**config.mk**
```make
export PLATFORM = asap7
export DESIGN_NAME = adc_nch_scan_seq
export DESIGN_NICKNAME = d
export VERILOG_FILES = /design/src/rtl/adc_seq_pkg.sv /design/src/rtl/adc_sclk_shift.sv /design/src/rtl/adc_nch_scan_seq.sv
export SDC_FILE = /design/constraint.sdc
export NUM_CORES = 1
export LEC_CHECK = 0
export ABC_AREA = 0
export ABC_CLOCK_PERIOD_IN_PS = 550
export BUFFER_PORTS_ARGS = -buffer_cell BUFx2_ASAP7_75t_R
export CORE_MARGIN = 2
export CORE_UTILIZATION = 61
export CORNER = TC
export DETAILED_ROUTE_END_ITERATION = 8
export HOLD_SLACK_MARGIN = 15.0
export PLACE_DENSITY = 0.83
export SLEW_MARGIN = 20
export SYNTH_ARGS = -nofsm -noshare
export SYNTH_HDL_FRONTEND = slang
export SYNTH_SLANG_ARGS = --single-unit
```
**constraint.sdc**
```tcl
# times in ps, capacitances in fF
create_clock -name adc_clk -period 550 [get_ports adc_clk]
set_input_delay 82.5 -clock adc_clk [delete_from_list [all_inputs] [get_ports adc_clk]]
set_output_delay 82.5 -clock adc_clk [all_outputs]
set_load 2 [all_outputs]
```
**src/rtl/adc_seq_pkg.sv**
```systemverilog
// Shared types and channel-mask helpers for the N-channel ADC scan sequencer.
// Latency: combinational helpers only.
// Backpressure: none.
package adc_seq_pkg;

  localparam int MAX_CH = 32;

  typedef enum logic [1:0] {
    IDLE,
    SETTLE,
    CONV,
    NEXT
  } state_t;

  // Channel selection result: vld=0 means no qualifying bit was found.
  typedef struct packed {
    logic       vld;
    logic [4:0] idx;
  } ch_sel_t;

  // Lowest set bit of mask strictly above cur.
  function automatic ch_sel_t next_ch(input logic [MAX_CH-1:0] mask, input logic [4:0] cur);
    ch_sel_t r;
    r = '0;
    for (int i = MAX_CH - 1; i >= 0; i--) begin
      if (mask[i] && (i > int'(cur))) begin
        r.vld = 1'b1;
        r.idx = 5'(i);
      end
    end
    return r;
  endfunction

  // Lowest set bit of mask.
  function automatic ch_sel_t first_ch(input logic [MAX_CH-1:0] mask);
    ch_sel_t r;
    r = '0;
    for (int i = MAX_CH - 1; i >= 0; i--) begin
      if (mask[i]) begin
        r.vld = 1'b1;
        r.idx = 5'(i);
      end
    end
    return r;
  endfunction

endpackage

```
**src/rtl/adc_sclk_shift.sv**
```systemverilog
// Serial ADC frame engine: SCLK divider, DOUT capture shift register, DIN address serialiser.
// Latency: FRAME*2*SCLK_DIV cycles from start_i to the done_o cycle; result_o valid during done_o.
// Backpressure: none; a frame always runs to completion once started.
module adc_sclk_shift
  import adc_seq_pkg::*;
#(
  parameter int RES      = 12,
  parameter int FRAME    = 16,
  parameter int SCLK_DIV = 2,
  parameter int CH_W     = 3
) (
  input  logic            adc_clk,
  input  logic            rst_l,
  input  logic            start_i,
  input  logic [CH_W-1:0] addr_i,
  input  logic            dout_i,
  output logic            sclk_o,
  output logic            din_o,
  output logic            done_o,
  output logic [RES-1:0]  result_o
);

  localparam int PH_W  = $clog2(2 * SCLK_DIV);
  localparam int PER_W = $clog2(FRAME + 1);
  localparam logic [PH_W-1:0]  PH_RISE  = PH_W'(SCLK_DIV - 1);
  localparam logic [PH_W-1:0]  PH_LAST  = PH_W'(2 * SCLK_DIV - 1);
  localparam logic [PER_W-1:0] PER_LAST = PER_W'(FRAME - 1);

  logic              run_q;
  logic [PH_W-1:0]   ph_q;
  logic [PER_W-1:0]  per_q;
  logic              sclk_q;
  logic [CH_W-1:0]   din_sh_q;
  logic [RES-1:0]    sh_q;

  // Period phase/bit counters; SCLK rises mid-period, DOUT captured on that same edge,
  // DIN shifted at the falling edge so it is stable while SCLK is high.
  always_ff @(posedge adc_clk or negedge rst_l) begin
    if (!rst_l) begin
      run_q    <= 1'b0;
      ph_q     <= '0;
      per_q    <= '0;
      sclk_q   <= 1'b0;
      din_sh_q <= '0;
      sh_q     <= '0;
    end else if (start_i) begin
      run_q    <= 1'b1;
      ph_q     <= '0;
      per_q    <= '0;
      sclk_q   <= 1'b0;
      din_sh_q <= addr_i;
    end else if (run_q) begin
      if (ph_q == PH_RISE) begin
        sclk_q <= 1'b1;
        sh_q   <= RES'({sh_q, dout_i});
      end
      if (ph_q == PH_LAST) begin
        ph_q   <= '0;
        sclk_q <= 1'b0;
        if (per_q == PER_LAST) begin
          run_q    <= 1'b0;
          per_q    <= '0;
          din_sh_q <= '0;
        end else begin
          per_q    <= per_q + 1'b1;
          din_sh_q <= din_sh_q << 1;
        end
      end else begin
        ph_q <= ph_q + 1'b1;
      end
    end
  end

  assign sclk_o   = sclk_q;
  assign din_o    = din_sh_q[CH_W-1];
  assign done_o   = run_q && (ph_q == PH_LAST) && (per_q == PER_LAST);
  assign result_o = sh_q;

endmodule

```
**src/rtl/adc_nch_scan_seq.sv**
```systemverilog
// N-channel mux + serial SAR scan sequencer with optional per-channel oversampling.
// Latency: sync -> first sample in 2 + 2^AVG_LOG2*(SETTLE_CYC + FRAME*2*SCLK_DIV) cycles.
// Backpressure: none; samples are one-cycle strobes, sync while busy is dropped and flagged.
module adc_nch_scan_seq #(
  parameter int N_CH       = 8,
  parameter int CH_W       = $clog2(N_CH),
  parameter int RES        = 12,
  parameter int FRAME      = 16,
  parameter int SCLK_DIV   = 2,
  parameter int SETTLE_CYC = 8,
  parameter int AVG_LOG2   = 0
) (
  input  logic            adc_clk,
  input  logic            rst_l,
  input  logic            sync,
  input  logic            cont_en,
  input  logic [N_CH-1:0] ch_mask,
  input  logic            ovr_clr,
  input  logic            DOUT,
  output logic            SCLK,
  output logic            CS_ADC,
  output logic [CH_W-1:0] CD_MUX,
  output logic            DIN,
  output logic            s_valid,
  output logic [RES-1:0]  s_data,
  output logic [CH_W-1:0] s_ch,
  output logic            s_last,
  output logic            busy,
  output logic            overrun
);
  import adc_seq_pkg::*;

  localparam int ACC_W = RES + AVG_LOG2;
  localparam int SC_W  = $clog2(SETTLE_CYC + 1);
  localparam logic [SC_W-1:0] SC_LAST   = SC_W'(SETTLE_CYC - 1);
  localparam logic [4:0]      NCONV_LAST = 5'((1 << AVG_LOG2) - 1);

  state_t            state_q, state_d;
  logic [SC_W-1:0]   cnt_q, cnt_d;
  logic [4:0]        nconv_q, nconv_d;
  logic [ACC_W-1:0]  acc_q, acc_d;
  logic [N_CH-1:0]   mask_q, mask_d;
  logic [CH_W-1:0]   cd_q, cd_d;
  logic [CH_W-1:0]   sch_q, sch_d;
  logic [RES-1:0]    sdata_q, sdata_d;
  logic              sv_q, sv_d;
  logic              slast_q, slast_d;
  logic              busy_q, cs_q;
  logic              ovr_q, ovr_d;
  logic              start, done;
  logic [RES-1:0]    result;
  ch_sel_t           nxt, first;

  assign nxt   = next_ch(32'(mask_q), 5'(cd_q));
  assign first = first_ch(32'(ch_mask));

  // Sticky overrun: a dropped sync beats a simultaneous clear.
  assign ovr_d = (sync && (state_q != IDLE)) ? 1'b1 : (ovr_clr ? 1'b0 : ovr_q);

  // Scan FSM next state, accumulator and sample formation.
  always_comb begin
    state_d = state_q;
    cnt_d   = cnt_q;
    nconv_d = nconv_q;
    acc_d   = acc_q;
    mask_d  = mask_q;
    cd_d    = cd_q;
    sv_d    = 1'b0;
    sdata_d = sdata_q;
    sch_d   = sch_q;
    slast_d = 1'b0;
    start   = 1'b0;
    case (state_q)
      IDLE: begin
        if ((sync || cont_en) && first.vld) begin
          mask_d  = ch_mask;
          cd_d    = CH_W'(first.idx);
          cnt_d   = '0;
          nconv_d = '0;
          acc_d   = '0;
          state_d = SETTLE;
        end
      end
      SETTLE: begin
        if (cnt_q == SC_LAST) begin
          start   = 1'b1;
          state_d = CONV;
        end else begin
          cnt_d = cnt_q + 1'b1;
        end
      end
      CONV: begin
        if (done) begin
          acc_d = acc_q + ACC_W'(result);
          cnt_d = '0;
          if (nconv_q == NCONV_LAST) begin
            state_d = NEXT;
          end else begin
            nconv_d = nconv_q + 1'b1;
            state_d = SETTLE;
          end
        end
      end
      NEXT: begin
        sv_d    = 1'b1;
        sdata_d = RES'(acc_q >> AVG_LOG2);
        sch_d   = cd_q;
        slast_d = !nxt.vld;
        acc_d   = '0;
        nconv_d = '0;
        cnt_d   = '0;
        if (nxt.vld) begin
          cd_d    = CH_W'(nxt.idx);
          state_d = SETTLE;
        end else if (cont_en && first.vld) begin
          mask_d  = ch_mask;
          cd_d    = CH_W'(first.idx);
          state_d = SETTLE;
        end else begin
          state_d = IDLE;
        end
      end
      default: state_d = IDLE;
    endcase
  end

  // State, datapath and registered pin outputs.
  always_ff @(posedge adc_clk or negedge rst_l) begin
    if (!rst_l) begin
      state_q <= IDLE;
      cnt_q   <= '0;
      nconv_q <= '0;
      acc_q   <= '0;
      mask_q  <= '0;
      cd_q    <= '0;
      sch_q   <= '0;
      sdata_q <= '0;
      sv_q    <= 1'b0;
      slast_q <= 1'b0;
      busy_q  <= 1'b0;
      cs_q    <= 1'b1;
      ovr_q   <= 1'b0;
    end else begin
      state_q <= state_d;
      cnt_q   <= cnt_d;
      nconv_q <= nconv_d;
      acc_q   <= acc_d;
      mask_q  <= mask_d;
      cd_q    <= cd_d;
      sch_q   <= sch_d;
      sdata_q <= sdata_d;
      sv_q    <= sv_d;
      slast_q <= slast_d;
      busy_q  <= (state_d != IDLE);
      cs_q    <= (state_d != CONV);
      ovr_q   <= ovr_d;
    end
  end

  adc_sclk_shift #(
    .RES      (RES),
    .FRAME    (FRAME),
    .SCLK_DIV (SCLK_DIV),
    .CH_W     (CH_W)
  ) u_shift (
    .adc_clk  (adc_clk),
    .rst_l    (rst_l),
    .start_i  (start),
    .addr_i   (cd_q),
    .dout_i   (DOUT),
    .sclk_o   (SCLK),
    .din_o    (DIN),
    .done_o   (done),
    .result_o (result)
  );

  assign CS_ADC  = cs_q;
  assign CD_MUX  = cd_q;
  assign s_valid = sv_q;
  assign s_data  = sdata_q;
  assign s_ch    = sch_q;
  assign s_last  = slast_q;
  assign busy    = busy_q;
  assign overrun = ovr_q;

endmodule
```
**asap7_excerpts/config.mk**
```make
# Excerpt of asap7/config.mk
# A value set with ?= is a default, which the design's own settings replace.
export DONT_USE_CELLS          = *x1p*_ASAP7* *xp*_ASAP7*
export DONT_USE_CELLS          += SDF* ICG*
export IO_PLACER_H             ?= M4
export IO_PLACER_V             ?= M5
export MIN_ROUTING_LAYER       ?= M2
export MIN_CLK_ROUTING_LAYER   ?= M4
export MAX_ROUTING_LAYER       ?= M7
```
**asap7_excerpts/tech.lef**
```lef
# Excerpt of asap7/lef/asap7_tech_1x_201209.lef
LAYER M1
  TYPE ROUTING ;
  DIRECTION VERTICAL ;
  PITCH 0.036 ;
  WIDTH 0.018 ;
END M1
LAYER M2
  TYPE ROUTING ;
  DIRECTION HORIZONTAL ;
  WIDTH 0.018 ;
  PITCH 0.045 0.036 ;
END M2
LAYER M3
  TYPE ROUTING ;
  DIRECTION VERTICAL ;
  PITCH 0.036 ;
  WIDTH 0.018 ;
END M3
LAYER M4
  TYPE ROUTING ;
  DIRECTION HORIZONTAL ;
  PITCH 0.048 ;
  WIDTH 0.024 ;
END M4
LAYER M5
  TYPE ROUTING ;
  DIRECTION VERTICAL ;
  PITCH 0.048 ;
  WIDTH 0.024 ;
END M5
LAYER M6
  TYPE ROUTING ;
  DIRECTION HORIZONTAL ;
  PITCH 0.064 ;
  WIDTH 0.032 ;
END M6
LAYER M7
  TYPE ROUTING ;
  DIRECTION VERTICAL ;
  PITCH 0.064 ;
  WIDTH 0.032 ;
  TYPE ROUTING ;
  DIRECTION VERTICAL ;
END M7
# Excerpt of asap7/lef/asap7sc7p5t_28_R_1x_220121a.lef
SITE asap7sc7p5t
  CLASS CORE ;
  SIZE 0.054 BY 0.270 ;
END asap7sc7p5t
```
**asap7_excerpts/setRC.tcl**
```tcl
# Excerpt of asap7/setRC.tcl
# kohm/um and fF/um, for estimates until the routed wires are extracted.
set_layer_rc -layer M2 -resistance 4.62311E-02 -capacitance 1.84542E-01
set_layer_rc -layer M3 -resistance 3.63251E-02 -capacitance 1.53955E-01
set_layer_rc -layer M4 -resistance 2.03083E-02 -capacitance 1.89434E-01
set_layer_rc -layer M5 -resistance 1.93005E-02 -capacitance 1.71593E-01
set_layer_rc -layer M6 -resistance 1.18619E-02 -capacitance 1.76146E-01
set_layer_rc -layer M7 -resistance 1.25311E-02 -capacitance 1.47030E-01
set_wire_rc -signal -resistance 3.23151E-02 -capacitance 1.73323E-01
set_wire_rc -clock -resistance 5.13971E-02 -capacitance 1.44549E-01
```
**asap7_excerpts/cells.lib**
```liberty
/* Parts of the Liberty data used for synthesis and timing (excerpt, values as in the source). It
   holds, for a selection of cell families, the type with the most instances after synthesis of the
   first run. It also covers part of the worst setup path after layout of the first run. Delay
   tables are given for some arcs of that path. Where several tables fit an arc's edges, the slowest
   sets its delay; tables that set no delay on this path are left out. The other tables are samples,
   cut to their first index points. All files have the units and conditions of the first. Other
   cells, attributes and tables are omitted. */
/* asap7/lib/NLDM/asap7sc7p5t_INVBUF_RVT_TT_nldm_220122.lib.gz */
library (asap7sc7p5t_INVBUF_RVT_TT_nldm_211120) {
  delay_model : table_lookup;
  capacitive_load_unit (1,ff);
  leakage_power_unit : "1pW";
  time_unit : "1ps";
  voltage_unit : "1V";
  nom_temperature : 25;
  nom_voltage : 0.7;
  operating_conditions (PVT_0P7V_25C) {
    process : 1;
    temperature : 25;
    voltage : 0.7;
  }
  cell (INVx1_ASAP7_75t_R) {
    area : 0.04374;
    leakage_power () {
      value : 51.1588;
    }
    pin (Y) {
      direction : output;
      function : "!A";
    }
    pin (A) {
      direction : input;
      capacitance : 0.619928;
      rise_capacitance : 0.619928;
      fall_capacitance : 0.619647;
    }
  }
}
/* asap7/lib/NLDM/asap7sc7p5t_OA_RVT_TT_nldm_211120.lib.gz */
library (asap7sc7p5t_OA_RVT_TT_nldm_211120) {
  cell (OA21x2_ASAP7_75t_R) {
    area : 0.10206;
    leakage_power () {
      value : 177.822;
    }
    pin (Y) {
      direction : output;
      function : "(A1 * B) + (A2 * B)";
    }
    pin (A1) {
      direction : input;
      capacitance : 0.554684;
      rise_capacitance : 0.547145;
      fall_capacitance : 0.554684;
    }
    pin (A2) {
      direction : input;
      capacitance : 0.584891;
      rise_capacitance : 0.583924;
      fall_capacitance : 0.584891;
    }
    pin (B) {
      direction : input;
      capacitance : 0.572654;
      rise_capacitance : 0.572654;
      fall_capacitance : 0.565111;
    }
  }
}
/* asap7/lib/NLDM/asap7sc7p5t_SEQ_RVT_TT_nldm_220123.lib */
library (asap7sc7p5t_SEQ_RVT_TT_nldm_220123) {
  power_lut_template (passive_power_template_7x1) {
    variable_1 : input_transition_time;
  }
  cell (DFFASRHQNx1_ASAP7_75t_R) {
    area : 0.37908;
    leakage_power () {
      value : 288.555;
    }
    pin (QN) {
      direction : output;
      function : "IQN";
    }
    pin (CLK) {
      direction : input;
      capacitance : 0.462899;
      rise_capacitance : 0.462899;
      fall_capacitance : 0.461096;
      internal_power () {
        when : "(!D * !RESETN * !SETN * !QN)";
        rise_power (passive_power_template_7x1) {
          index_1 ("5, 10, 20");
          values ( \
            "0.267014, 0.264108, 0.259228" \
          );
        }
      }
    }
    pin (D) {
      direction : input;
      capacitance : 0.561679;
      rise_capacitance : 0.561679;
      fall_capacitance : 0.558755;
    }
    pin (RESETN) {
      direction : input;
      capacitance : 0.73979;
      rise_capacitance : 0.73979;
      fall_capacitance : 0.737324;
    }
    pin (SETN) {
      direction : input;
      capacitance : 1.07945;
      rise_capacitance : 1.07724;
      fall_capacitance : 1.07945;
    }
    ff (IQN,IQNN) {
      clear : "!SETN";
      clocked_on : "CLK";
      next_state : "!D";
      preset : "!RESETN";
    }
  }
}
/* asap7/lib/NLDM/asap7sc7p5t_SIMPLE_RVT_TT_nldm_211120.lib.gz */
library (asap7sc7p5t_SIMPLE_RVT_TT_nldm_211120) {
  lu_table_template (delay_template_7x7_x1) {
    variable_1 : input_net_transition;
    variable_2 : total_output_net_capacitance;
  }
  cell (OR2x2_ASAP7_75t_R) {
    area : 0.08748;
    pin (Y) {
      direction : output;
      function : "(A) + (B)";
      timing () {
        related_pin : "B";
        timing_sense : positive_unate;
        timing_type : combinational;
        cell_fall (delay_template_7x7_x1) {
          index_1 ("5, 10, 20, 40, 80, 160, 320");
          index_2 ("1.44, 2.88, 5.76, 11.52, 23.04, 46.08, 92.16");
          values ( \
            "22.7402, 26.1801, 31.8515, 41.8772, 60.9155, 98.477, 173.418", \
            "24.0987, 27.5225, 33.2169, 43.2571, 62.3079, 99.8879, 174.817", \
            "27.3217, 30.7461, 36.4453, 46.491, 65.5452, 103.114, 178.033", \
            "33.2661, 36.7419, 42.4701, 52.54, 71.5134, 109.112, 184.046", \
            "41.655, 45.286, 51.1951, 61.4608, 80.6826, 118.15, 193.069", \
            "53.1033, 57.0376, 63.2255, 73.6393, 92.5639, 130.781, 205.428", \
            "68.0405, 72.4828, 79.3239, 90.0236, 109.318, 146.76, 221.716" \
          );
        }
      }
    }
    pin (A) {
      direction : input;
      capacitance : 0.506717;
      rise_capacitance : 0.495458;
      fall_capacitance : 0.506717;
    }
    pin (B) {
      direction : input;
      capacitance : 0.520764;
      rise_capacitance : 0.520764;
      fall_capacitance : 0.519559;
    }
  }
  cell (XOR2x2_ASAP7_75t_R) {
    area : 0.16038;
    pin (Y) {
      direction : output;
      function : "(A * !B) + (!A * B)";
      timing () {
        related_pin : "B";
        timing_sense : negative_unate;
        timing_type : combinational;
        when : "A";
        cell_rise (delay_template_7x7_x1) {
          index_1 ("5, 10, 20, 40, 80, 160, 320");
          index_2 ("1.44, 2.88, 5.76, 11.52, 23.04, 46.08, 92.16");
          values ( \
            "32.5345, 36.3248, 42.84, 54.7157, 77.7193, 123.356, 214.509", \
            "34.2749, 38.0655, 44.5554, 56.4433, 79.4343, 125.095, 216.234", \
            "37.7394, 41.5295, 48.0387, 59.902, 82.9035, 128.555, 219.702", \
            "43.6157, 47.4716, 53.9766, 65.8144, 88.7999, 134.452, 225.6", \
            "52.0016, 55.7896, 62.2897, 74.1808, 97.1982, 142.854, 233.986", \
            "63.9462, 67.7605, 74.2719, 86.1931, 109.219, 154.952, 246.014", \
            "81.2097, 85.0174, 91.5746, 103.507, 126.559, 172.199, 263.328" \
          );
        }
      }
    }
    pin (A) {
      direction : input;
      capacitance : 0.920837;
      rise_capacitance : 0.839147;
      fall_capacitance : 0.920837;
    }
    pin (B) {
      direction : input;
      capacitance : 0.972031;
      rise_capacitance : 0.972031;
      fall_capacitance : 0.964337;
    }
  }
}
```
; Cells and area after synthesis of the first run, for the excerpt's cell types
[synth_cell_usage]
columns = cell_type, n, area_um2
row1 = DFFASRHQNx1, 77, 29.189
row2 = INVx1, 72, 3.149
row3 = OA21x2, 43, 4.389
row4 = OR2x2, 15, 1.312
row5 = XOR2x2, 5, 0.802
row6 = types not in the excerpt (33), 265, 26.958
row7 = total, 477, 65.800

; Worst setup path after layout of the first run, arc by arc
; With extracted wires. A load is pins plus wire; the timer also models wire resistance, so a delay can differ from the table's value at that load.
[layout_launch]
kind = register to register
launch_clk_at_ps = 66.1
[layout_path_arcs]
columns = cell_type, pins, edge_in_out, wire_delay_in_ps, in_slew_ps, load_cap_fF, cell_delay_ps
row1 = DFFASRHQNx1, CLK -> QN, rise -> fall, 0.0, 33.6, 4.00, 81.3
row2 = OR2x2, B -> Y, fall -> fall, 0.2, 47.0, 1.64, 35.2
row3 = FAx1, CI -> CON, fall -> rise, 0.1, 12.9, 2.66, 36.4
row4 = FAx1, CI -> CON, rise -> fall, 0.2, 68.8, 2.09, 40.9
row5 = MAJx2, C -> Y, fall -> fall, 0.2, 49.6, 2.04, 40.1
row6 = OA221x2, B2 -> Y, fall -> fall, 0.2, 16.0, 0.75, 33.1
row7 = OR3x1, B -> Y, fall -> fall, 0.1, 12.3, 2.38, 36.5
row8 = OA21x2, A1 -> Y, fall -> fall, 0.3, 23.7, 1.08, 27.6
row9 = XOR2x2, B -> Y, fall -> rise, 0.1, 10.1, 1.78, 35.2
row10 = AND3x1, C -> Y, rise -> rise, 0.1, 15.2, 0.70, 25.1
row11 = AO21x1, B -> Y, rise -> rise, 0.1, 14.4, 0.62, 16.4
[layout_capture]
arrival_ps = 475.4
required_time_ps = 599.7
slack_ps = 124.4

==> impl_metrics.prom, run 1 <==
# TYPE chip_impl_metric gauge
chip_impl_info{name="outcome",value="complete, no violations"} 1
chip_impl_metric{name="total_of_warnings_raised_by_yosys",unit=""} 1
chip_impl_metric{name="route.vias.total",unit=""} 4620
chip_impl_metric{name="headroom_to_the_max_slew_limit",unit=""} 0.296
chip_impl_metric{name="cts_inserted_buffers",unit=""} 9
chip_impl_info{name="grt_setup_unrepaired",value="false"} 1
chip_impl_metric{name="fin_crit_sh",unit=""} 0.774
chip_impl_metric{name="die_width",unit="um"} 14.4
chip_impl_info{name="synth_ff_type",value="DFFASRHQNx1_ASAP7_75t_R"} 1
chip_impl_metric{name="cellPowerDensity",unit="nW/um2"} 10700
chip_impl_metric{name="grt_max_degree",unit=""} 52
chip_impl_info{name="critPathCaptureType",value="register"} 1
chip_impl_metric{name="p_leak",unit="nW"} 52.1
chip_impl_metric{name="net_load_switching_power",unit="W"} 0.000316
chip_impl_metric{name="layout.filler_cells",unit=""} 549
chip_impl_info{name="timing.hold.worst_endpoint",value="u_shift.result_o[0]"} 1
chip_impl_metric{name="grt_first_pass_wirelength",unit="um"} 1990
chip_impl_metric{name="drc",unit=""} 0
chip_impl_metric{name="synth_cell_types",unit=""} 38
chip_impl_metric{name="max-cap-violations",unit=""} 0
chip_impl_metric{name="setup-tns-final",unit="ps"} 0
chip_impl_metric{name="cts_num_sinks",unit=""} 77
chip_impl_metric{name="post-synth-top-area-fraction",unit=""} 0.444
chip_impl_info{name="synth.largest_area_cell",value="DFFASRHQNx1_ASAP7_75t_R"} 1
chip_impl_info{name="worstReg2RegStart",value="u_shift.result_o[0]"} 1
chip_impl_info{name="critPathKind",value="reg2reg"} 1
chip_impl_metric{name="cts.path.max_buffers",unit=""} 2
chip_impl_metric{name="path_max_fanout",unit=""} 5
chip_impl_metric{name="syn_area_per_cell",unit="um2"} 0.138
chip_impl_metric{name="finalHoldViolCount",unit=""} 0
chip_impl_metric{name="post_cts_resized",unit=""} 0
chip_impl_metric{name="grt_overflow_total",unit=""} 0
chip_impl_metric{name="final-instance-count-excl-fill",unit=""} 657
chip_impl_info{name="hold_wc_startpoint",value="DOUT"} 1
chip_impl_metric{name="top_level_ports",unit=""} 39
chip_impl_metric{name="diodes",unit=""} 0
chip_impl_metric{name="number_of_instances_in_the_synthesized_netlist",unit=""} 477
chip_impl_metric{name="finalWeightedCongestion",unit=""} 0.545
chip_impl_metric{name="finalCriticalPeriod",unit="ps"} 426
chip_impl_info{name="cts_tree",value="built"} 1
chip_impl_metric{name="postRouteAntennaNets",unit=""} 0
chip_impl_metric{name="syn_area",unit="um2"} 65.8
chip_impl_metric{name="placementRows",unit=""} 37
chip_impl_metric{name="worst_hold_check_slack",unit="ps"} 32.4
chip_impl_metric{name="initialDrtViolationCount",unit=""} 131
chip_impl_metric{name="nets",unit=""} 595
chip_impl_metric{name="floorplan.die.height",unit="um"} 14.4
chip_impl_metric{name="pwr-share-seq",unit=""} 0.378
chip_impl_metric{name="post-route-worst-setup-slack",unit="ps"} 124
chip_impl_info{name="cts-root-buf",value="BUFx2_ASAP7_75t_R"} 1
chip_impl_metric{name="initial_utilization",unit=""} 0.639
chip_impl_info{name="min_path_type",value="in2reg"} 1
chip_impl_info{name="critical_path.startpoint_type",value="register"} 1
chip_impl_metric{name="timing_max_transition_violations_final",unit=""} 0
chip_impl_metric{name="first_global_vias",unit=""} 4109
chip_impl_metric{name="dpl.cell_count",unit=""} 641
chip_impl_metric{name="drive_above_1_share",unit=""} 0.298
chip_impl_metric{name="netSwitchingFraction",unit=""} 0.400
chip_impl_metric{name="post-place-ws",unit="ps"} 134
chip_impl_metric{name="place_hpwl",unit="um"} 909
chip_impl_metric{name="clock_latency",unit="ps"} 67
chip_impl_metric{name="min_delay_path_depth",unit=""} 2
chip_impl_metric{name="combinationalPowerShare",unit=""} 0.500
chip_impl_metric{name="clk_pin_slew",unit="ps"} 34
chip_impl_metric{name="clock_power_share",unit=""} 0.122
chip_impl_metric{name="vias_per_instance",unit=""} 7.03
chip_impl_metric{name="placeable_core_region",unit="um2"} 103
chip_impl_metric{name="die-area",unit="um2"} 207
chip_impl_metric{name="drt_pre_antenna_iters",unit=""} 4
chip_impl_metric{name="required_worst_endpoint",unit="ps"} 600
chip_impl_metric{name="clock.fmax",unit="MHz"} 2350
chip_impl_metric{name="cts_htree_levels",unit=""} 3
chip_impl_metric{name="number_of_cells_on_the_worst_reg_to_reg_path",unit=""} 10
chip_impl_metric{name="synth.yosys.seq_area_share",unit=""} 0.444
chip_impl_metric{name="wirelength",unit="um"} 1210
chip_impl_metric{name="postSynthRegisterBits",unit=""} 77
chip_impl_metric{name="worst_ir_drop_vdd",unit="mV"} 4.44
chip_impl_metric{name="final_util",unit=""} 0.717
chip_impl_metric{name="asyncSetResetFlopFracSynth",unit=""} 1.00
chip_impl_metric{name="cp.arrival",unit="ps"} 475
chip_impl_info{name="largest_cells_by_area_after_synthesis",value="DFFASRHQNx1_ASAP7_75t_R 44%, OA21x2_ASAP7_75t_R 6.7%, NAND2x1_ASAP7_75t_R 5.7%"} 1
chip_impl_metric{name="final.setup_skew",unit="ps"} 5.96
chip_impl_info{name="timing.rr.end",value="acc_q[9]"} 1
chip_impl_metric{name="worst-slew-pin-transition",unit="ps"} 225
chip_impl_metric{name="internal_power",unit="W"} 0.000474
chip_impl_metric{name="finalSetupViolCount",unit=""} 0
chip_impl_metric{name="grt_util_all_layers",unit=""} 0.0716
chip_impl_metric{name="cts.repair_timing.setup_buffer_count",unit=""} 0
chip_impl_metric{name="post_cts_hold_buffer_count",unit=""} 0
chip_impl_metric{name="rrSetupSlack",unit="ps"} 124
chip_impl_metric{name="area_delta_synth_final",unit="%"} 12.2
chip_impl_metric{name="numPortBuffers",unit=""} 38
chip_impl_metric{name="wire_per_inst",unit="um"} 1.84
[layout by cell type (no fill, tap or decap), types with 3 or more instances in the layout]
master	instances
AND2x2_ASAP7_75t_R	20
AND3x1_ASAP7_75t_R	17
AO21x1_ASAP7_75t_R	34
AO32x1_ASAP7_75t_R	3
AOI21x1_ASAP7_75t_R	13
BUFx2_ASAP7_75t_R	51
DFFASRHQNx1_ASAP7_75t_R	77
INVx1_ASAP7_75t_R	72
MAJx2_ASAP7_75t_R	8
NAND2x1_ASAP7_75t_R	43
NOR2x1_ASAP7_75t_R	13
OA211x2_ASAP7_75t_R	12
OA21x2_ASAP7_75t_R	43
OAI21x1_ASAP7_75t_R	12
OAI22x1_ASAP7_75t_R	7
OR2x2_ASAP7_75t_R	15
OR3x1_ASAP7_75t_R	16
OR4x1_ASAP7_75t_R	10
TIEHIx1_ASAP7_75t_R	77
XNOR2x2_ASAP7_75t_R	8
XOR2x2_ASAP7_75t_R	5
[per-stage QoR]
stage / power (W) / cell area [um2]
6_report: 0.000790 / 73.8
5_1_grt: 0.000822 / 73.8
4_1_cts: 0.000791 / 73.8
3_5_place_dp: 0.000698 / 72.3
3_3_place_gp: 0.000691 / 72.3
2_1_floorplan: 0.000641 / 69.1
[critical path: stages (launching register included)]
cell	delay, ps
DFFASRHQNx1_ASAP7_75t_R	81
OR2x2_ASAP7_75t_R	35
FAx1_ASAP7_75t_R	36
FAx1_ASAP7_75t_R	41
MAJx2_ASAP7_75t_R	40
OA221x2_ASAP7_75t_R	33
OR3x1_ASAP7_75t_R	36
OA21x2_ASAP7_75t_R	28
XOR2x2_ASAP7_75t_R	35
AND3x1_ASAP7_75t_R	25
AO21x1_ASAP7_75t_R	16
[metal layers]
metal,wire (um),vias to the layer above,global-route usage
M5,21,2,0.0159
M1,-,1716,-
M3,616,301,0.145
M4,143,30,0.0300
M7,0,-,0
M2,431,2571,0.159
M6,0,0,0
[registers in the layout, indices dropped and copies added (netlist names), 4 cells and up]
name              cells
acc_q                12
s_data               12
u_shift.result_o     12
mask_q                7
nconv_q               5
u_shift.per_q         5
cnt_q                 4
[how the worst max path moves through the flow]
stage | startpoint | endpoint | slack [ps] | cells after the start
6_report | u_shift.result_o[0] | acc_q[9] | 124 | 10
5_1_grt | u_shift.result_o[0] | acc_q[9] | 108 | 10
4_1_cts | u_shift.result_o[0] | acc_q[9] | 124 | 10
3_5_place_dp | u_shift.result_o[0] | acc_q[9] | 134 | 10
3_3_place_gp | u_shift.result_o[0] | acc_q[9] | 138 | 10
2_1_floorplan | u_shift.result_o[0] | acc_q[9] | 149 | 10
[final cells by class]
cell class              instances  area [um2]  area share
inverters                      72        3.15      0.0427
flip-flops and latches         77        29.2       0.395
tie cells                      77        3.37      0.0456
well taps                      74        2.16      0.0292
repair buffers                 41        3.08      0.0417
multi-input cells             301        31.4       0.426
clock buffers                  15        1.46      0.0197
[synthesized netlist by cell type (13+ instances only)]
| cell | count |
|---|---|
| DFFASRHQNx1_ASAP7_75t_R | 77 |
| INVx1_ASAP7_75t_R | 72 |
| NAND2x1_ASAP7_75t_R | 43 |
| OA21x2_ASAP7_75t_R | 43 |
| AO21x1_ASAP7_75t_R | 34 |
| BUFx2_ASAP7_75t_R | 24 |
| AND2x2_ASAP7_75t_R | 20 |
| AND3x1_ASAP7_75t_R | 17 |
| OR3x1_ASAP7_75t_R | 16 |
| OR2x2_ASAP7_75t_R | 15 |
| AOI21x1_ASAP7_75t_R | 13 |
| NOR2x1_ASAP7_75t_R | 13 |
[logic make-up (layout without fill, tap and decap cells)]
| group | Yosys count | after routing | synth area share |
|---|---|---|---|
| other cells | 1 | 77 | 0.000665 |
| buf+inv | 98 | 128 | 0.0780 |
| fa+ha+maj | 10 | 10 | 0.0222 |
| xor+xnor | 13 | 13 | 0.0317 |
| simple gates | 142 | 142 | 0.196 |
| flops | 77 | 77 | 0.444 |
| compound gates | 136 | 136 | 0.228 |
[power by group through the flow]
stage	Sequential (W)	Combinational, W	Clock, W
6_report	0.000299	0.000395	0.0000962
4_1_cts	0.000299	0.000396	0.0000964
2_1_floorplan	0.000275	0.000366	0
3_3_place_gp	0.000302	0.000389	0
5_1_grt	0.000304	0.000416	0.000102
3_5_place_dp	0.000304	0.000394	0
No activity file was read; power rests on OpenSTA's default activity.
==> run 2, diff against run 1 <==
ABC_CLOCK_PERIOD_IN_PS = 410   (was 550)
clock period = 410 ps   (was 550 ps; I/O delays follow)
==> impl_metrics.prom, run 2 (synthesized netlist as in run 1, its figures left out) <==
# TYPE chip_impl_metric gauge
chip_impl_metric{name="headroom_to_the_max_slew_limit",unit=""} 0.567
chip_impl_metric{name="finalCriticalPeriod",unit="ps"} 397
chip_impl_metric{name="drive_above_1_share",unit=""} 0.321
chip_impl_metric{name="grt_util_all_layers",unit=""} 0.0726
chip_impl_info{name="grt_setup_unrepaired",value="false"} 1
chip_impl_info{name="cts_tree",value="built"} 1
chip_impl_metric{name="top_level_ports",unit=""} 39
chip_impl_metric{name="total_power_consumption_of_the_routed_design",unit="W"} 0.00107
chip_impl_metric{name="finalWeightedCongestion",unit=""} 0.547
chip_impl_metric{name="cts.path.max_buffers",unit=""} 2
chip_impl_metric{name="route.vias.total",unit=""} 4659
chip_impl_metric{name="nets",unit=""} 613
chip_impl_info{name="timing.critical_path.max_delay_family",value="adder cells"} 1
chip_impl_metric{name="drc",unit=""} 0
chip_impl_metric{name="final.setup_skew",unit="ps"} 6.38
chip_impl_metric{name="wire_per_inst",unit="um"} 1.82
chip_impl_metric{name="worst_hold_check_slack",unit="ps"} 22.6
chip_impl_metric{name="clock_power_share",unit=""} 0.122
chip_impl_info{name="crit_path_frequent_cell",value="FAx1_ASAP7_75t_R"} 1
chip_impl_metric{name="die-area",unit="um2"} 207
chip_impl_info{name="outcome",value="complete, no violations"} 1
chip_impl_metric{name="cts_htree_levels",unit=""} 3
chip_impl_info{name="cts-root-buf",value="BUFx2_ASAP7_75t_R"} 1
chip_impl_metric{name="clock.fmax",unit="MHz"} 2520
chip_impl_metric{name="setup-tns-final",unit="ps"} 0
chip_impl_metric{name="grt_overflow_total",unit=""} 0
chip_impl_metric{name="placeable_core_region",unit="um2"} 103
chip_impl_metric{name="finalHoldViolCount",unit=""} 0
chip_impl_info{name="critical-path-slowest-cell",value="DFFASRHQNx1_ASAP7_75t_R"} 1
chip_impl_info{name="critical_path.startpoint_type",value="register"} 1
chip_impl_metric{name="die_width",unit="um"} 14.4
chip_impl_metric{name="combinationalPowerShare",unit=""} 0.506
chip_impl_info{name="layout_common_cells",value="77 x DFFASRHQNx1_ASAP7_75t_R, 77 x TIEHIx1_ASAP7_75t_R, 72 x INVx1_ASAP7_75t_R"} 1
chip_impl_metric{name="pwr-share-seq",unit=""} 0.372
chip_impl_info{name="min_path_type",value="in2reg"} 1
chip_impl_metric{name="max-cap-violations",unit=""} 0
chip_impl_metric{name="diodes",unit=""} 0
chip_impl_metric{name="p_leak",unit="nW"} 54.1
chip_impl_metric{name="path_max_fanout",unit=""} 3
chip_impl_metric{name="area_delta_synth_final",unit="%"} 14.3
chip_impl_metric{name="numPortBuffers",unit=""} 38
chip_impl_metric{name="fin_crit_sh",unit=""} 0.967
chip_impl_metric{name="net_load_switching_power",unit="W"} 0.000435
chip_impl_metric{name="first_global_vias",unit=""} 4247
chip_impl_metric{name="worst-slew-pin-transition",unit="ps"} 139
chip_impl_metric{name="timing_max_transition_violations_final",unit=""} 0
chip_impl_metric{name="clk_pin_slew",unit="ps"} 40
chip_impl_metric{name="required_worst_endpoint",unit="ps"} 462
chip_impl_metric{name="netSwitchingFraction",unit=""} 0.406
chip_impl_info{name="critPathCaptureType",value="register"} 1
chip_impl_metric{name="grt_first_pass_wirelength",unit="um"} 2030
chip_impl_info{name="critPathKind",value="reg2reg"} 1
chip_impl_metric{name="cts_num_sinks",unit=""} 77
chip_impl_metric{name="grt_max_degree",unit=""} 44
chip_impl_metric{name="drt_pre_antenna_iters",unit=""} 3
chip_impl_metric{name="finalSetupViolCount",unit=""} 0
chip_impl_metric{name="vias_per_instance",unit=""} 6.89
chip_impl_metric{name="layout.filler_cells",unit=""} 522
chip_impl_metric{name="postRouteAntennaNets",unit=""} 0
chip_impl_metric{name="initialDrtViolationCount",unit=""} 138
chip_impl_metric{name="cts_inserted_buffers",unit=""} 9
chip_impl_metric{name="internal_power",unit="W"} 0.000634
chip_impl_metric{name="cp.arrival",unit="ps"} 448
chip_impl_metric{name="timing.critical_path.buf_inv",unit=""} 0
chip_impl_metric{name="cellPowerDensity",unit="nW/um2"} 14200
chip_impl_metric{name="worst_ir_drop_vdd",unit="mV"} 6.37
chip_impl_metric{name="clock_latency",unit="ps"} 67
chip_impl_metric{name="place_hpwl",unit="um"} 909
chip_impl_metric{name="initial_utilization",unit=""} 0.639
chip_impl_metric{name="wirelength",unit="um"} 1230
chip_impl_metric{name="floorplan.die.height",unit="um"} 14.4
chip_impl_info{name="crit_chain",value="OR2x2 > FAx1 > FAx1 > MAJx2 > OA221x2 > OR3x1 > OA21x2 > XOR2x2 > AND3x1 > AO21x1"} 1
chip_impl_metric{name="placementRows",unit=""} 37
chip_impl_metric{name="post_cts_resized",unit=""} 0
chip_impl_metric{name="critical_path.max_stage_delay",unit="ps"} 67
[run 2: changes by cell type in the layout (fill, tap and decap cells not counted)]
cell / delta
BUFx6f_ASAP7_75t_R: -1
INVx5_ASAP7_75t_R: +2
BUFx2_ASAP7_75t_R: +8
BUFx8_ASAP7_75t_R: -1
INVx3_ASAP7_75t_R: +2
BUFx3_ASAP7_75t_R: +9
[run 2: metal layers]
layer  part of all wire  wire, um  global-route usage  vias up
M6                    0         0                   0        0
M7                    0         0                   0        -
M3                 0.52       634               0.151      298
M2                 0.36       436               0.162     2581
M4                 0.11       134              0.0206       27
M5                0.017        21              0.0184        0
M1                    -         -                   -     1753
[run 2: worst register-to-register path, stage by stage, from the launching register on]
cell	delay [ps]
DFFASRHQNx1_ASAP7_75t_R	67
OR2x2_ASAP7_75t_R	30
FAx1_ASAP7_75t_R	36
FAx1_ASAP7_75t_R	36
MAJx2_ASAP7_75t_R	40
OA221x2_ASAP7_75t_R	34
OR3x1_ASAP7_75t_R	36
OA21x2_ASAP7_75t_R	28
XOR2x2_ASAP7_75t_R	35
AND3x1_ASAP7_75t_R	25
AO21x1_ASAP7_75t_R	16
[run 2: repair_timing]
| item | in CTS | in global routing |
|---|---|---|
| setup endpoints to repair | 0 | 2 |
| setup buffers | 0 | 3 |
| endpoints found under the hold margin | 21 | 0 |
| hold buffers | 11 | 0 |
[run 2: cell type report]
type                            count  area [um2]  area share
Multi-Input combinational cell    301        31.4       0.418
Sequential cell                    77        29.2       0.388
Timing Repair Buffer               59        4.45      0.0591
Tie cell                           77        3.37      0.0448
Inverter                           72        3.15      0.0419
Tap cell                           74        2.16      0.0287
Clock buffer                       12        1.14      0.0151
Clock inverter                      4       0.350     0.00465
[run 2: final timing paths]
check | start | to | slack [ps] | cells past startpoint
setup / recovery | u_shift.result_o[0] | acc_q[9] | 13 | 10
min in group asynchronous | rst_l | CS_ADC | 30 | 4
hold / removal | ch_mask[3] | mask_q[3] | 23 | 3
setup reg to reg | u_shift.result_o[0] | acc_q[9] | 13 | 10
max in group asynchronous | rst_l | u_shift.run_q | 287 | 5
hold reg to reg | acc_q[2] | acc_q[2] | 62 | 1
[run 2: power by group through the flow]
| stage | logic, W | registers (W) | clock network [W] |
|---|---|---|---|
| floorplan | 0.000491 | 0.000368 | 0 |
| global placement | 0.000526 | 0.000404 | 0 |
| detailed placement | 0.000533 | 0.000406 | 0 |
| CTS | 0.000539 | 0.000398 | 0.000132 |
| global route | 0.000570 | 0.000404 | 0.000139 |
| finish | 0.000541 | 0.000398 | 0.000130 |
[run 2: per-stage QoR]
step	instance area (um2)	utilization	setup slack (ps)	std cells
2_1_floorplan	69.1	-	9.33	553
3_3_place_gp	72.7	0.705	18.1	646
3_5_place_dp	72.7	0.705	13.0	646
4_1_cts	75.0	0.728	4.37	673
5_1_grt	75.2	0.730	0.715	676
6_report	75.2	0.730	13.4	676
==> run 3, diff against run 2 <==
CORE_UTILIZATION = 46   (was 61)
PLACE_DENSITY = 0.66   (was 0.83)
==> impl_metrics.prom, run 3 (synthesized netlist as in run 1, its figures left out) <==
# TYPE chip_impl_metric gauge
chip_impl_metric{name="grt_max_degree",unit=""} 55
chip_impl_info{name="globalRoute.busiestLayer",value="M2"} 1
chip_impl_info{name="cts_tree",value="built"} 1
chip_impl_metric{name="global_route.usage.m3",unit=""} 0.121
chip_impl_metric{name="path_max_fanout",unit=""} 3
chip_impl_metric{name="numPortBuffers",unit=""} 38
chip_impl_metric{name="cellPowerDensity",unit="nW/um2"} 14200
chip_impl_metric{name="vias_per_instance",unit=""} 6.73
chip_impl_metric{name="fin_crit_sh",unit=""} 0.965
chip_impl_metric{name="wire_per_inst",unit="um"} 1.83
chip_impl_metric{name="postRouteAntennaNets",unit=""} 0
chip_impl_metric{name="sequential_cell_area",unit="um2"} 29.2
chip_impl_metric{name="total_power_consumption_of_the_routed_design",unit="W"} 0.00108
chip_impl_metric{name="initialDrtViolationCount",unit=""} 85
chip_impl_info{name="min_path_type",value="in2reg"} 1
chip_impl_metric{name="max-cap-violations",unit=""} 0
chip_impl_metric{name="placementRows",unit=""} 43
chip_impl_metric{name="min_delay_path_depth",unit=""} 2
chip_impl_metric{name="diodes",unit=""} 0
chip_impl_metric{name="gr_layer_usage_m2",unit=""} 0.131
chip_impl_metric{name="route.vias.total",unit=""} 4593
chip_impl_info{name="layout_common_cells",value="77 x DFFASRHQNx1_ASAP7_75t_R, 77 x TIEHIx1_ASAP7_75t_R, 72 x INVx1_ASAP7_75t_R"} 1
chip_impl_metric{name="cts_htree_levels",unit=""} 3
chip_impl_info{name="critPathCaptureType",value="register"} 1
chip_impl_info{name="crit_path_frequent_cell",value="FAx1_ASAP7_75t_R"} 1
chip_impl_metric{name="worst_ir_drop_vdd",unit="mV"} 5.33
chip_impl_metric{name="wirelength",unit="um"} 1250
chip_impl_info{name="critical_path.startpoint_type",value="register"} 1
chip_impl_info{name="hold_wc_startpoint",value="ch_mask[6]"} 1
chip_impl_metric{name="cts.path.max_buffers",unit=""} 2
chip_impl_metric{name="placeable_core_region",unit="um2"} 138
chip_impl_metric{name="layout.filler_cells",unit=""} 767
chip_impl_metric{name="drt_pre_antenna_iters",unit=""} 2
chip_impl_metric{name="number_of_cells_on_the_worst_reg_to_reg_path",unit=""} 10
chip_impl_info{name="cts-root-buf",value="BUFx4_ASAP7_75t_R"} 1
chip_impl_metric{name="critical_path.max_stage_delay",unit="ps"} 63
chip_impl_metric{name="finalCriticalPeriod",unit="ps"} 396
chip_impl_metric{name="drive_above_1_share",unit=""} 0.314
chip_impl_metric{name="timing_max_transition_violations_final",unit=""} 0
chip_impl_metric{name="timing.critical_path.buf_inv",unit=""} 0
chip_impl_metric{name="first_global_vias",unit=""} 4134
chip_impl_metric{name="final-instance-count-excl-fill",unit=""} 682
chip_impl_metric{name="initial_utilization",unit=""} 0.477
chip_impl_metric{name="headroom_to_the_max_slew_limit",unit=""} 0.573
chip_impl_metric{name="dpl.cell_count",unit=""} 660
chip_impl_metric{name="top_level_ports",unit=""} 39
chip_impl_metric{name="final.setup_skew",unit="ps"} 4.38
chip_impl_metric{name="floorplan.die.height",unit="um"} 16.0
chip_impl_info{name="crit_chain",value="OR2x2 > FAx1 > FAx1 > MAJx2 > OA221x2 > OR3x1 > OA21x2 > XOR2x2 > AND3x1 > AO21x1"} 1
chip_impl_info{name="worstReg2RegStart",value="u_shift.result_o[0]"} 1
chip_impl_metric{name="clk_pin_slew",unit="ps"} 25
chip_impl_info{name="outcome",value="complete, no violations"} 1
chip_impl_metric{name="cp.arrival",unit="ps"} 443
chip_impl_info{name="timing.critical_path.max_delay_family",value="adder cells"} 1
chip_impl_metric{name="setup-tns-final",unit="ps"} 0
chip_impl_metric{name="finalSetupViolCount",unit=""} 0
chip_impl_metric{name="grt_util_all_layers",unit=""} 0.0589
chip_impl_metric{name="place_hpwl",unit="um"} 925
chip_impl_metric{name="area_of_combinational_cells_with_multiple_inputs",unit="um2"} 31.4
chip_impl_info{name="startpoint",value="u_shift.result_o[0]"} 1
chip_impl_info{name="critical-path-slowest-cell",value="DFFASRHQNx1_ASAP7_75t_R"} 1
chip_impl_metric{name="cts_inserted_buffers",unit=""} 9
chip_impl_metric{name="m4_usage",unit=""} 0.0176
chip_impl_metric{name="drc",unit=""} 0
chip_impl_metric{name="grt_first_pass_wirelength",unit="um"} 2010
chip_impl_metric{name="clock_latency",unit="ps"} 64
chip_impl_metric{name="worst-path-stages",unit=""} 10
chip_impl_metric{name="required_worst_endpoint",unit="ps"} 458
chip_impl_metric{name="post-place-ws",unit="ps"} 13.8
chip_impl_metric{name="nets",unit=""} 608
chip_impl_metric{name="grt_overflow_total",unit=""} 0
chip_impl_metric{name="cts_num_sinks",unit=""} 77
chip_impl_metric{name="final_util",unit=""} 0.548
chip_impl_metric{name="die_width",unit="um"} 16.0
chip_impl_metric{name="worst-slew-pin-transition",unit="ps"} 137
chip_impl_metric{name="p_leak",unit="nW"} 54.2
chip_impl_info{name="grt_setup_unrepaired",value="false"} 1
chip_impl_metric{name="die-area",unit="um2"} 255
chip_impl_metric{name="finalWeightedCongestion",unit=""} 0.542
chip_impl_metric{name="clock.fmax",unit="MHz"} 2530
chip_impl_info{name="critPathKind",value="reg2reg"} 1
chip_impl_metric{name="area_delta_synth_final",unit="%"} 14.9
chip_impl_metric{name="post-route-worst-setup-slack",unit="ps"} 14.4
chip_impl_metric{name="finalHoldViolCount",unit=""} 0
-- run 3: cell count changes in the layout (fill, tap and decap cells not counted), sizes merged --
cell	delta
INV	-1
CKINVDC	+1
BUF	-6
-- run 3: power by group --
part / total [W] / internal (W) / switching, W
clock: 0.000138 / 0.0000575 / 0.0000807
combinational: 0.000543 / 0.000273 / 0.000270
sequential: 0.000395 / 0.000313 / 0.0000818
total: 0.00108 / 0.000644 / 0.000433
-- run 3: path summary, 6_finish.rpt --
| kind | to | slack, ps |
|---|---|---|
| max reg2reg | acc_q[9] | 14 |
| min reg2reg | acc_q[2] | 63 |
| min in group asynchronous | u_shift.result_o[8] | 22 |
| max | acc_q[9] | 14 |
| max in group asynchronous | mask_q[1] | 281 |
| min | mask_q[6] | 21 |
-- run 3: cell type report --
type | count | area share
clock buffers | 11 | 0.0158
multi-input cells | 301 | 0.416
clock inverters | 4 | 0.00772
flip-flops and latches | 77 | 0.386
inverters | 72 | 0.0417
repair buffers | 54 | 0.0550
tie cells | 77 | 0.0446
well taps | 86 | 0.0332
-- run 3: per-stage QoR --
stage | hold WS [ps] | area (um2)
floorplan | 34.8 | 69.1
global placement | 56.8 | 73.3
detailed placement | 57.4 | 73.3
CTS | 16.6 | 75.3
global route | 15.8 | 75.6
finish | 21.1 | 75.6
-- run 3: layer usage --
metal  vias up  routed length [um]
M1        1742                   -
M7           -                   0
M5           0                  25
M2        2623                 505
M3         203                 633
M4          25                  81
M6           0                   0
-- run 3: repair_timing --
item / in CTS / in global routing
hold buffers: 3 / 2
gates resized for setup: 0 / 0
setup buffers: 0 / 2
endpoints found under the setup margin: 0 / 1
endpoints found under the hold margin: 23 / 2
